File: src/rtl/bypass_select_tracker.sv
// rtl/bypass_select_tracker.sv - bypass select generator tracking in-flight producer tags
module bypass_select_tracker #(
  parameter int NUM_LANES       = 4,
  parameter int NUM_STAGES      = 2,
  parameter int NUM_CONSUMERS   = 4,
  parameter int NUM_OPERANDS    = 3,
  parameter int TAG_WIDTH       = 7,
  parameter int ZERO_TAG_BYPASS = 0,
  localparam int LANE_BITS  = (NUM_LANES > 1) ? $clog2(NUM_LANES) : 1,
  localparam int STAGE_BITS = (NUM_STAGES > 1) ? $clog2(NUM_STAGES) : 1,
  localparam int NOPS       = NUM_CONSUMERS * NUM_OPERANDS
) (
  input  logic                            clk,
  input  logic                            rst,
  input  logic                            stall,
  input  logic                            flush,
  input  logic [NUM_LANES-1:0]            prod_valid,
  input  logic [NUM_LANES*TAG_WIDTH-1:0]  prod_tag,
  input  logic [NOPS-1:0]                 cons_valid,
  input  logic [NOPS*TAG_WIDTH-1:0]       cons_tag,
  output logic [NOPS-1:0]                 sel_valid,
  output logic [NOPS*STAGE_BITS-1:0]      sel_stage,
  output logic [NOPS*LANE_BITS-1:0]       sel_lane,
  output logic                            multi_hit
);

  // The oldest stage is never compared against (its entries leave next cycle),
  // so only stages 0..NUM_STAGES-2 need storage.
  localparam int HELD = (NUM_STAGES > 1) ? NUM_STAGES - 1 : 1;

  logic [HELD-1:0][NUM_LANES-1:0]                       ent_valid;
  logic [HELD-1:0][NUM_LANES-1:0][TAG_WIDTH-1:0]        ent_tag;
  logic [NUM_STAGES-1:0][NUM_LANES-1:0]                 nxt_valid;
  logic [NUM_STAGES-1:0][NUM_LANES-1:0][TAG_WIDTH-1:0]  nxt_tag;

  logic [NOPS-1:0]            sel_valid_d;
  logic [NOPS*STAGE_BITS-1:0] sel_stage_d;
  logic [NOPS*LANE_BITS-1:0]  sel_lane_d;
  logic                       multi_hit_d;

  // Tag 0 is the hard-wired zero register unless bypassing it is enabled
  function automatic logic tag_ok(input logic [TAG_WIDTH-1:0] t);
    return (ZERO_TAG_BYPASS != 0) || (t != '0);
  endfunction

  // Occupancy of every stage during the next cycle: producers enter stage 0
  always_comb begin
    nxt_valid = '0;
    nxt_tag   = '0;
    for (int l = 0; l < NUM_LANES; l++) begin
      nxt_valid[0][l] = prod_valid[l];
      nxt_tag[0][l]   = prod_tag[l*TAG_WIDTH +: TAG_WIDTH];
    end
    for (int s = 1; s < NUM_STAGES; s++) begin
      nxt_valid[s] = ent_valid[s-1];
      nxt_tag[s]   = ent_tag[s-1];
    end
  end

  // Per-operand select; scanning oldest-to-youngest lets the youngest stage, lowest lane win
  always_comb begin
    sel_valid_d = '0;
    sel_stage_d = '0;
    sel_lane_d  = '0;
    for (int k = 0; k < NOPS; k++) begin
      for (int s = NUM_STAGES - 1; s >= 0; s--) begin
        for (int l = NUM_LANES - 1; l >= 0; l--) begin
          if (cons_valid[k] && nxt_valid[s][l] &&
              (nxt_tag[s][l] == cons_tag[k*TAG_WIDTH +: TAG_WIDTH]) &&
              tag_ok(nxt_tag[s][l])) begin
            sel_valid_d[k]                          = 1'b1;
            sel_stage_d[k*STAGE_BITS +: STAGE_BITS] = STAGE_BITS'(s);
            sel_lane_d[k*LANE_BITS +: LANE_BITS]    = LANE_BITS'(l);
          end
        end
      end
    end
  end

  // Duplicate live tag within one stage of the next-cycle set
  always_comb begin
    multi_hit_d = 1'b0;
    for (int s = 0; s < NUM_STAGES; s++) begin
      for (int a = 0; a < NUM_LANES; a++) begin
        for (int b = a + 1; b < NUM_LANES; b++) begin
          if (nxt_valid[s][a] && nxt_valid[s][b] &&
              (nxt_tag[s][a] == nxt_tag[s][b]) && tag_ok(nxt_tag[s][a])) begin
            multi_hit_d = 1'b1;
          end
        end
      end
    end
  end

  // Pipeline shift and select registers; reset > flush > stall
  always_ff @(posedge clk) begin
    if (rst) begin
      ent_valid <= '0;
      ent_tag   <= '0;
      sel_valid <= '0;
      sel_stage <= '0;
      sel_lane  <= '0;
      multi_hit <= 1'b0;
    end else if (flush) begin
      ent_valid <= '0;
      sel_valid <= '0;
      sel_stage <= '0;
      sel_lane  <= '0;
    end else if (!stall) begin
      for (int s = 0; s < HELD; s++) begin
        ent_valid[s] <= nxt_valid[s];
        ent_tag[s]   <= nxt_tag[s];
      end
      sel_valid <= sel_valid_d;
      sel_stage <= sel_stage_d;
      sel_lane  <= sel_lane_d;
      multi_hit <= multi_hit | multi_hit_d;
    end
  end

endmodule

File: config.mk
export PLATFORM = ihp-sg13g2
export DESIGN_NAME = bypass_select_tracker
export DESIGN_NICKNAME = d
export VERILOG_FILES = /design/src/rtl/bypass_select_tracker.sv
export SDC_FILE = /design/constraint.sdc
export NUM_CORES = 1
export LEC_CHECK = 0
export ABC_AREA = 1
export BUFFER_PORTS_ARGS = -buffer_cell sg13g2_buf_1
export CAP_MARGIN = 40
export CORE_UTILIZATION = 30
export CTS_CLUSTER_SIZE = 4
export DETAILED_ROUTE_END_ITERATION = 10
export HOLD_SLACK_MARGIN = 0.06
export MAX_ROUTING_LAYER = Metal4
export PLACE_DENSITY = 0.47
export SETUP_SLACK_MARGIN = 0.02
export SLEW_MARGIN = 10
export SYNTH_ARGS = -nofsm -noshare
export SYNTH_HDL_FRONTEND = slang
export SYNTH_SLANG_ARGS = --single-unit
File: constraint.sdc
create_clock -name clk -period 1.25 [get_ports clk]
set_input_delay 0 -clock clk [delete_from_list [all_inputs] [get_ports clk]]
set_output_delay 0 -clock clk [all_outputs]
set_load 0.01 [all_outputs]
### After elaboration in Yosys (flattened, before gate mapping)

Cells that the tools add are included.

* output and inout bits: 49
* bits in registers: 81
* word-level logic and storage cells: 706
* input bits: 132

* multiplexer cells: 252
* eq/ne operators: 108
* bitwise operators: 3
* reductions and logical operators: 334

Operator list (number)
* $eq A7 B7 Y1: 108
* $logic_and A1 B1 Y1: 324
* $mux W2: 96
* $mux W1: 156
* $reduce_bool A7 Y1: 8
* $not A1 Y1: 2
* $reduce_and A2 Y1: 1
* $reduce_or A2 Y1: 1
* $or A1 B1 Y1: 1

### Logic depth before layout (Yosys ltp)

Gate-level depths: netlist of the first run.

* depth after elaboration: 16
* depth in mapped cells: 16
* depth with buffers taken out: 15

### Worst setup path before layout of the first run

OpenSTA, ideal clock, no wires.

* path kind: reg-to-reg
* from: reg ent_tag[1] (netlist bit)
* to: reg sel_lane[9]
* slack: 0.078 ns
* buffers on the path: 2
* data arrival time: 1.049 ns
* period minus slack after synthesis: 1.172 ns
* data required time: 1.127 ns
* setup time: 0.123 ns
* stages on the path, launching flop included: 13
* cells stage by stage: dfrbpq_1 buf_16 inv_16 nand3_1 nor3_2 buf_8 inv_1 nand3b_1 and2_2 nand2b_1 nand2b_1 nand2_1 a21oi_2

* word-level cells in the longest chain between the ends: 8
* elaborated cells between the ends (all ways): 9
* those cells by class: eq/ne (1); mux (5); reduce/logical (3)

RTL lines
* start: declaration: line 32 `logic [HELD-1:0][NUM_LANES-1:0][TAG_WIDTH-1:0] ent_tag;`
* start signal: indexed assignment: line 112 `ent_tag[s] <= nxt_tag[s];`
* $eq A7 B7 Y1: line 69 `(nxt_tag[s][l] == cons_tag[k*TAG_WIDTH +: TAG_WIDTH]) &&`
* $logic_and A1 B1 Y1: line 68 `if (cons_valid[k] && nxt_valid[s][l] &&`
* $logic_and A1 B1 Y1 *: line 69
* $mux W2 * (5 in series): line 68
* end signal: assignment: line 116 `sel_lane <= sel_lane_d;`
* end: declaration: line 23 `output logic [NOPS*LANE_BITS-1:0] sel_lane,`

Mark *: on every way between the ends. The rest lies on a longest branch, timed or not.
A chain may end at the register's enable or synchronous reset.

### Final worst setup path of the first run

* from: reg ent_tag[1] (netlist bit)
* to: reg sel_lane[21]

The elaborated chain is that of the path after synthesis.

==> results by stage, run 1 <==
Run status:
- The run finished, with violations left.
- The checks that failed: max-fanout violations, negative setup slack.

Worst setup path:
- The worst setup slack for register-to-register paths is -0.18 ns.
- The endpoint identified for the worst register-to-register timing path is sel_lane[21].
- For the worst setup path, the data arrival time is 1.54 ns.
- The worst setup path is of the flop to flop kind.
- The start of the worst register-to-register path is ent_tag[1].
- The most critical setup path has its startpoint at ent_tag[1].
- In this run the worst path has a maximum fanout of 7.
- Measured in cells, the most critical reg-to-reg path has a length of 12.
- The type of element capturing the critical path is a flop.
- The endpoint required time on the critical path is 1.36 ns.
- The startpoint class of the critical path is a flop.

Die:
- The placeable core region is 105,000 µm².
- The number of tap cells inserted is 0.
- From left edge to right edge, the die measures 361 µm.
- The number of standard-cell rows in the floorplan is 85.
- The die outline height is 361 µm.
- The total die area is 130,000 µm².
- For this configuration, the core starts out at a cell density of 0.304.
- The number of top-level pins is 181.

Timing:
- The worst clock skew is 0.0201 ns.
- The transition time of the tightest slew-check pin is 0.357 ns.
- Setup repair after global routing could not meet its margin everywhere.
- The number of max-fanout violations in the final report is 1.
- Timing would allow up to 0.700 GHz.
- The shortest period the worst path allows is 1.43 ns.
- The worst slew margin relative to its limit is 0.858.
- The final-report hold violation count is 0.
- The fraction of the cycle the final worst path needs is 1.14.
- The final-report max-slew violation count is 0.
- The setup violation total in the final timing report is 49.
- Across all setup checks in the final design, the least slack found is -0.178 ns.

Hold path:
- The worst hold path stage count is 3.
- The classification of the worst-slack hold path is primary input to flop.
- In this run the most critical hold path is launched from prod_tag[0].
- The worst hold path terminates at ent_tag[0].

Logic synthesis:
- The share of the Yosys chip area taken by registers is 0.125.
- For this run, the number of Yosys warnings is 1.
- The synthesized area per cell is 11.4 µm².
- The number of register bits inferred by synthesis is 81.
- The post-synthesis instance area is 31,800 µm².
- The number of standard cells after synthesis is 2,804.
- Synthesis instantiated 39 different standard cells from the library.

Pwr:
- The reported leakage power is 4120 nW.
- Dividing total power by cell area gives a power density of 281 nW/µm².
- The peak supply drop is 12,700 µV.

Global routing:
- The wire length of the first global-routing pass is 192 mm.
- The number of antenna violations at the first check in global routing is 2.
- The number of global-route vias before repair came to 22,200.
- For this run, the total global-route usage over all layers was measured as 0.187.
- The largest net degree at the start of global routing is 17.
- The aggregate global routing overflow is 0.

Clocking:
- The total clock sinks is 81.
- The insertion delay to the later sink of the worst-skew pair is 0.24 ns.
- The number of clock buffers inserted by TritonCTS is 17.
- Counting along the longest clock path gives a buffer depth of 2.
- The count of H-tree levels built during CTS is 4.
- TritonCTS built the clock tree.
- Clock-pin slew was measured on the worst setup and hold paths at 0.03 ns.
- The cell at the root of the clock tree is buf_16.

Drt:
- The Metal4 wire length is 13.8 mm.
- After detailed routing, the wire length on Metal2 is 60.4 mm.
- The first routing iteration left 2,103 violations.
- The Metal3 wirelength from detailed routing is 64.2 mm.
- The detailed router placed 23,200 vias in this run.
- The first detailed-routing pass ran for 5 iterations.
- Once detail routing completed, the nets flagged for antenna violations numbered 0.
- The detailed-route wire length per cell is 36.8 µm.
- In the routed design, unresolved DRC markers number 0.
- The final wirelength is 138 mm.
- Using the TritonRoute via totals, the vias-per-cell ratio works out to 6.18.

Finish:
- The area used by multi-input combinational logic is 22,100 µm².
- The area growth from synthesis to layout is 34.0%.
- Measured on the finished design, the core utilization comes to 0.408.
- The filler cell count is 6,983.
- In the final layout, flip-flops and latches occupy 4020 µm².
- The layout cell share with drive strength beyond 1 is 0.240.
- The final-stage net count is 3,875.

Placed design:
- The final weighted congestion of routability-driven global placement is 0.773.
- The HPWL reported at the end of detailed placement is 117 mm.
- Before CTS, the worst setup slack after placement is -0.298 ns.
- The number of buffers inserted by port buffering is 180.

Flow run:
- The max capacitance violation total is 0.
-- through the flow --
step	instances	setup TNS, ns	hold slack, ns	power, mW	area, µm²
2_1_floorplan	2884	0	0.174	6.54	32400
3_3_place_gp	3666	-9.60	0.249	8.41	39200
3_5_place_dp	3666	-10.20	0.249	8.39	39200
4_1_cts	3739	-2.65	0.0611	11.7	41700
5_1_grt	3758	-6.83	0.0648	12.5	42700
6_report	3758	-5.22	0.0807	12.0	42700
-- cells in the final DEF, fill, tap and decap left out, types with 39 or more instances in the layout --
master	instances
tiehi	81
nand4_1	79
dfrbpq_1	55
a22oi_1	80
buf_16	39
a221oi_1	44
buf_1	653
buf_2	165
o21ai_1	152
nor3_1	59
a21oi_1	111
buf_4	71
nor4_1	60
nor2_1	330
nor2_2	73
nand2_2	125
buf_8	224
xnor2_1	179
inv_1	105
nand3_1	116
inv_2	41
nand2_1	534
xor2_1	148
-- worst max-delay path by stage --
stage | cells past startpoint | slack [ns] | endpoint
after CTS | 14 | -0.11 | sel_lane[3]
after global routing | 15 | -0.19 | sel_lane[10]
after global placement | 16 | -0.28 | sel_lane[20]
after detailed placement | 12 | -0.30 | sel_valid[8]
final | 12 | -0.18 | sel_lane[21]
after floorplan | 12 | 0.08 | sel_lane[9]
-- cell usage after synthesis (all sizes together) --
cell	n	area (µm²)
a221oi	44	639
xor2	148	2150
nand3b	8	102
nand2	659	4840
tiehi	1	7.26
nor2	403	3000
nor2b	27	256
or4	2	29.0
dfrbpq	81	3970
nand4	79	860
and3	2	25.4
or3	1	12.7
a21oi	139	1290
and2	23	212
nand3	116	1050
buf	295	5230
nor4	69	762
o21ai	152	1380
a22oi	80	868
xnor2	179	2600
nor3	79	775
nand2b	34	341
inv	183	1420
-- kinds of logic after synthesis --
family | share of synthesized area
buffers and inverters | 0.209
flip-flops | 0.125
AND/OR/NAND/NOR | 0.386
XOR/XNOR | 0.149
other | 0.000228
AO/OA/AOI/OAI | 0.131
-- worst max-delay path, stage by stage (launching register included) --
cell      delay [ns]
dfrbpq_2        0.21
buf_8           0.10
inv_16          0.02
nand3_1         0.09
nor3_2          0.19
buf_8           0.15
nor2_2          0.03
nand3_1         0.10
buf_1           0.11
nand3_1         0.10
nand3_1         0.06
nand2b_1        0.09
a21oi_1         0.07
-- power by group --
group          switching, mW  internal [mW]
clock network           1.02           2.00
registers             0.0676           3.63
logic                   2.90           2.34
-- repair_timing --
action	CTS	global route
pin swaps	103	91
gates resized for setup	237	138
hold buffers	0	0
setup buffers	46	19
setup endpoints to repair	49	49
-- sequential cells by signal, indices dropped and copies added, names as in the netlist --
name,count
ent_tag,28
sel_lane,24
sel_stage,12
sel_valid,12
ent_valid,4
multi_hit,1
-- cell type report --
| type | instances | share of cell area |
|---|---|---|
| clock buffers | 17 | 0.0181 |
| diodes | 2 | 0.000255 |
| flip-flops and latches | 81 | 0.0941 |
| clock inverters | 15 | 0.00191 |
| multi-input cells | 2244 | 0.519 |
| tie cells | 81 | 0.0138 |
| inverters | 183 | 0.0353 |
| repair buffers | 1135 | 0.318 |
-- metal layers --
| metal | share of wire | vias up | global-route usage |
|---|---|---|---|
| Metal1 | - | 11000 | - |
| Metal2 | 0.44 | 10800 | 0.306 |
| Metal3 | 0.46 | 1430 | 0.226 |
| Metal4 | 0.099 | 0 | 0.0173 |
| Metal5 | 0 | - | - |
No activity file was read; power rests on OpenSTA's default activity.
==> run 2: changes to the inputs <==
Settings changed: CORE_ASPECT_RATIO from default to 0.9.
==> run 2 against run 1 <==
The flow still finishes with violations (max-fanout violations, negative setup slack). Fmax fell by 0.97%. Cell count rose by 0.35%. Count of clock-buffer cells in the layout did not move. Critical endpoint is now sel_stage[7]. Highest routed layer unchanged.
==> results by stage, run 2 (same netlist as run 1, synthesis figures left out) <==
Drt:
- The count of nets left with antenna violations once routing finished came out at 0.
- The vias per cell is 6.27.
- The total DRC errors in the routed layout is 0.
- The length of routed wiring on Metal2 is 61.0 mm.
- Dividing the detail-routed wire length by the instance count gives 37.2 µm.
- The highest metal layer used by the detailed router is Metal4.
- The via total after detailed routing is 23,600.
- The Metal3 wirelength from detailed routing is 64.8 mm.
- After detailed routing, the total wire length is 140 mm.
- The DRC violation total after the first TritonRoute iteration is 2,055.
- The detailed-router iteration count before antenna repair is 5.
- The Metal4 wire length is 14.4 mm.

Clocking:
- The count of H-tree levels built during CTS is 4.
- The later pin in the worst-skew pair is clocked with a latency of 0.23 ns.
- The total clock sinks is 81.
- The cell at the root of the clock tree is buf_16.
- The number of buffers on the longest clock path is 2.
- TritonCTS built the clock tree.
- Counting the buffers created by CTS gives 17.
- The clock-pin slew of the registers on the worst-case setup and hold paths is 0.03 ns.

Die:
- The floorplan die width is 378 µm.
- The total die area is 130,000 µm².
- The number of top-level pins is 181.
- The number of tap cells inserted is 0.
- The number of standard-cell rows in the floorplan is 81.
- The die is 344 µm tall.
- For this configuration, the core starts out at a cell density of 0.303.
- In this run the standard cell core region covers 105,000 µm².

Finish:
- The area growth from synthesis to layout is 32.8%.
- In the layout the commonest cells are 650 x buf_1, 550 x nand2_1, 348 x nor2_1.
- Counting flops per register, the top entry is ent_tag.
- Once layout is complete, the cells apart from fillers number 3,771.
- The number of flip-flops in the largest register is 28.
- The final-stage net count is 3,890.
- The number of inserted diodes is 0.
- In the final layout, the share of cells above drive strength 1 is 0.234.
- The commonest non-fill, non-tap cell in the layout is buf_1.
- In the final layout, the registers with the most flip-flops are ent_tag: 28 flops, sel_lane: 24 flops.

Timing:
- Hold is met by 0.0981 ns.
- The final-report hold violation count is 0.
- The worst clock skew is 0.00761 ns.
- Setup repair after global routing could not meet its margin everywhere.
- The final-report max-slew violation count came to 0.
- The achievable frequency is 0.694 GHz.
- The shortest period the worst path allows is 1.44 ns.
- Measured against its own limit, the worst slew margin works out to 0.848.
- The number of max-fanout violations in the final report is 1.
- The transition time of the tightest slew-check pin is 0.380 ns.
- The fraction of the cycle the final worst path needs is 1.15.
- Setup violations remaining at the end of the flow were counted as 49.
- In the post-route analysis, the smallest setup slack over all paths is -0.192 ns.

Worst setup path:
- The master of the slowest instance on the critical path is dfrbpq_2.
- The largest fanout on the critical path is 6.
- The largest incremental delay on the critical path is 0.20 ns.
- The worst path arrival time is 1.55 ns.
- Walking the worst path, the cells encountered are buf_8 -> inv_16 -> nand3_1 -> nor3_2 -> buf_8 -> buf_16 -> nor2_2 -> nand3_1 -> buf_4 -> nand2_2 -> o21ai_1 -> and2_1 -> nor3_1.
- The startpoint class of the critical path is a flop.
- By startpoint and endpoint, the worst setup path is classified as flop to flop.
- The type of element capturing the critical path is a flop.
- The endpoint required time on the critical path is 1.36 ns.

Global routing:
- The number of global-route vias before repair came to 22,100.
- The number of antenna violations at the first check in global routing came to 0.
- The wire length of the first global-routing pass is 192 mm.
- The overall fraction of global-route tracks in use is 0.189.
- The largest net degree at the start of global routing is 17.
- Summed over all layers, the global routing overflow is 0.

Run status:
- The flow ran to the end, but the final reports show violations.
- The final reports fail on max-fanout violations, negative setup slack.

Pwr:
- The post-layout total power is 12.0 mW.
- The combinational group share of total power is 0.439.
- Of the total power, the share spent switching nets is 0.339.
- Of the total power, registers draw 0.307.
- The internal power contribution is 7.96 mW.
- For this design the static power due to leakage is 4170 nW.
- Summed over all nets, the switching power comes to 4.09 mW.
- The cell area power density is 285 nW/µm².
- The peak supply drop is 11,800 µV.
- Of the total power, the clock network draws 0.254.

Placed design:
- Including well taps, the total number of placed cells is 3,675.
- Port buffering added 180 buffers.
- At the end of routability-driven placement, the weighted congestion stood at 0.735.
- After legalization and detailed placement, the total HPWL measured 117 mm.
- Prior to clock tree synthesis, the placed netlist has a worst setup slack of -0.280 ns.

Flow run:
- The max capacitance violation total is 0.

Hold path:
- The tightest min-delay check is of the primary input to flop type.
run 2: cell types whose count changed in the layout (fill, tap and decap cells not counted), sizes merged:
cell | before | now
dlygate4sd3 | 0 | 1
buf | 1152 | 1166
antennanp | 2 | 0
run 2: area by class of cell:
| class | count | area, µm² |
|---|---|---|
| Clock inverter | 15 | 81.6 |
| Multi-Input combinational cell | 2244 | 22000 |
| Fill cell | 7054 | 62700 |
| Inverter | 183 | 1510 |
| Sequential cell | 81 | 4010 |
| Tie cell | 81 | 588 |
| Clock buffer | 17 | 771 |
| Timing Repair Buffer | 1150 | 13300 |
run 2: path summary, 6_finish.rpt:
check                    start           end  slack [ns]  cells after the start
hold / removal     prod_tag[6]    ent_tag[6]         0.1                      4
hold reg to reg   sel_stage[0]  sel_stage[0]        0.30                      2
setup / recovery    ent_tag[1]  sel_stage[7]       -0.19                     13
setup reg to reg    ent_tag[1]  sel_stage[7]       -0.19                     13
run 2: worst max-delay path: cells and delay by family (launching register included):
kind | cells | cell delay [ns]
compound gates | 1 | 0.14
buf+inv | 5 | 0.44
simple gates | 7 | 0.52
flops | 1 | 0.20
run 2: what timing repair did:
action                     CTS  global route
hold endpoints to repair     1             0
setup endpoints to repair   49            49
pin swaps                   86            63
setup buffers               41            36
hold buffers                 1             0
gates resized for setup    206           132
run 2: per-layer routing:
layer / vias to the layer above / track usage
Metal1: 11000 / -
Metal2: 11000 / 0.313
Metal3: 1644 / 0.230
Metal4: 0 / 0.0118
Metal5: - / -
run 2: metrics by stage:
| stage | util | setup TNS [ns] | cell area [µm²] |
|---|---|---|---|
| 4_1_cts | 0.393 | -3.86 | 41200 |
| 6_report | 0.403 | -6.58 | 42300 |
| 3_3_place_gp | 0.371 | -9.30 | 38900 |
| 5_1_grt | 0.403 | -9.90 | 42300 |
| 2_1_floorplan | - | 0 | 32400 |
| 3_5_place_dp | 0.371 | -9.96 | 38900 |
run 2: power groups by stage:
stage	clock network, mW	logic (mW)	registers, mW
5_1_grt	3.25	5.59	3.70
3_3_place_gp	0	4.75	3.70
6_report	3.07	5.29	3.69
2_1_floorplan	0	2.86	3.68
3_5_place_dp	0	4.73	3.70
4_1_cts	3.14	4.96	3.69
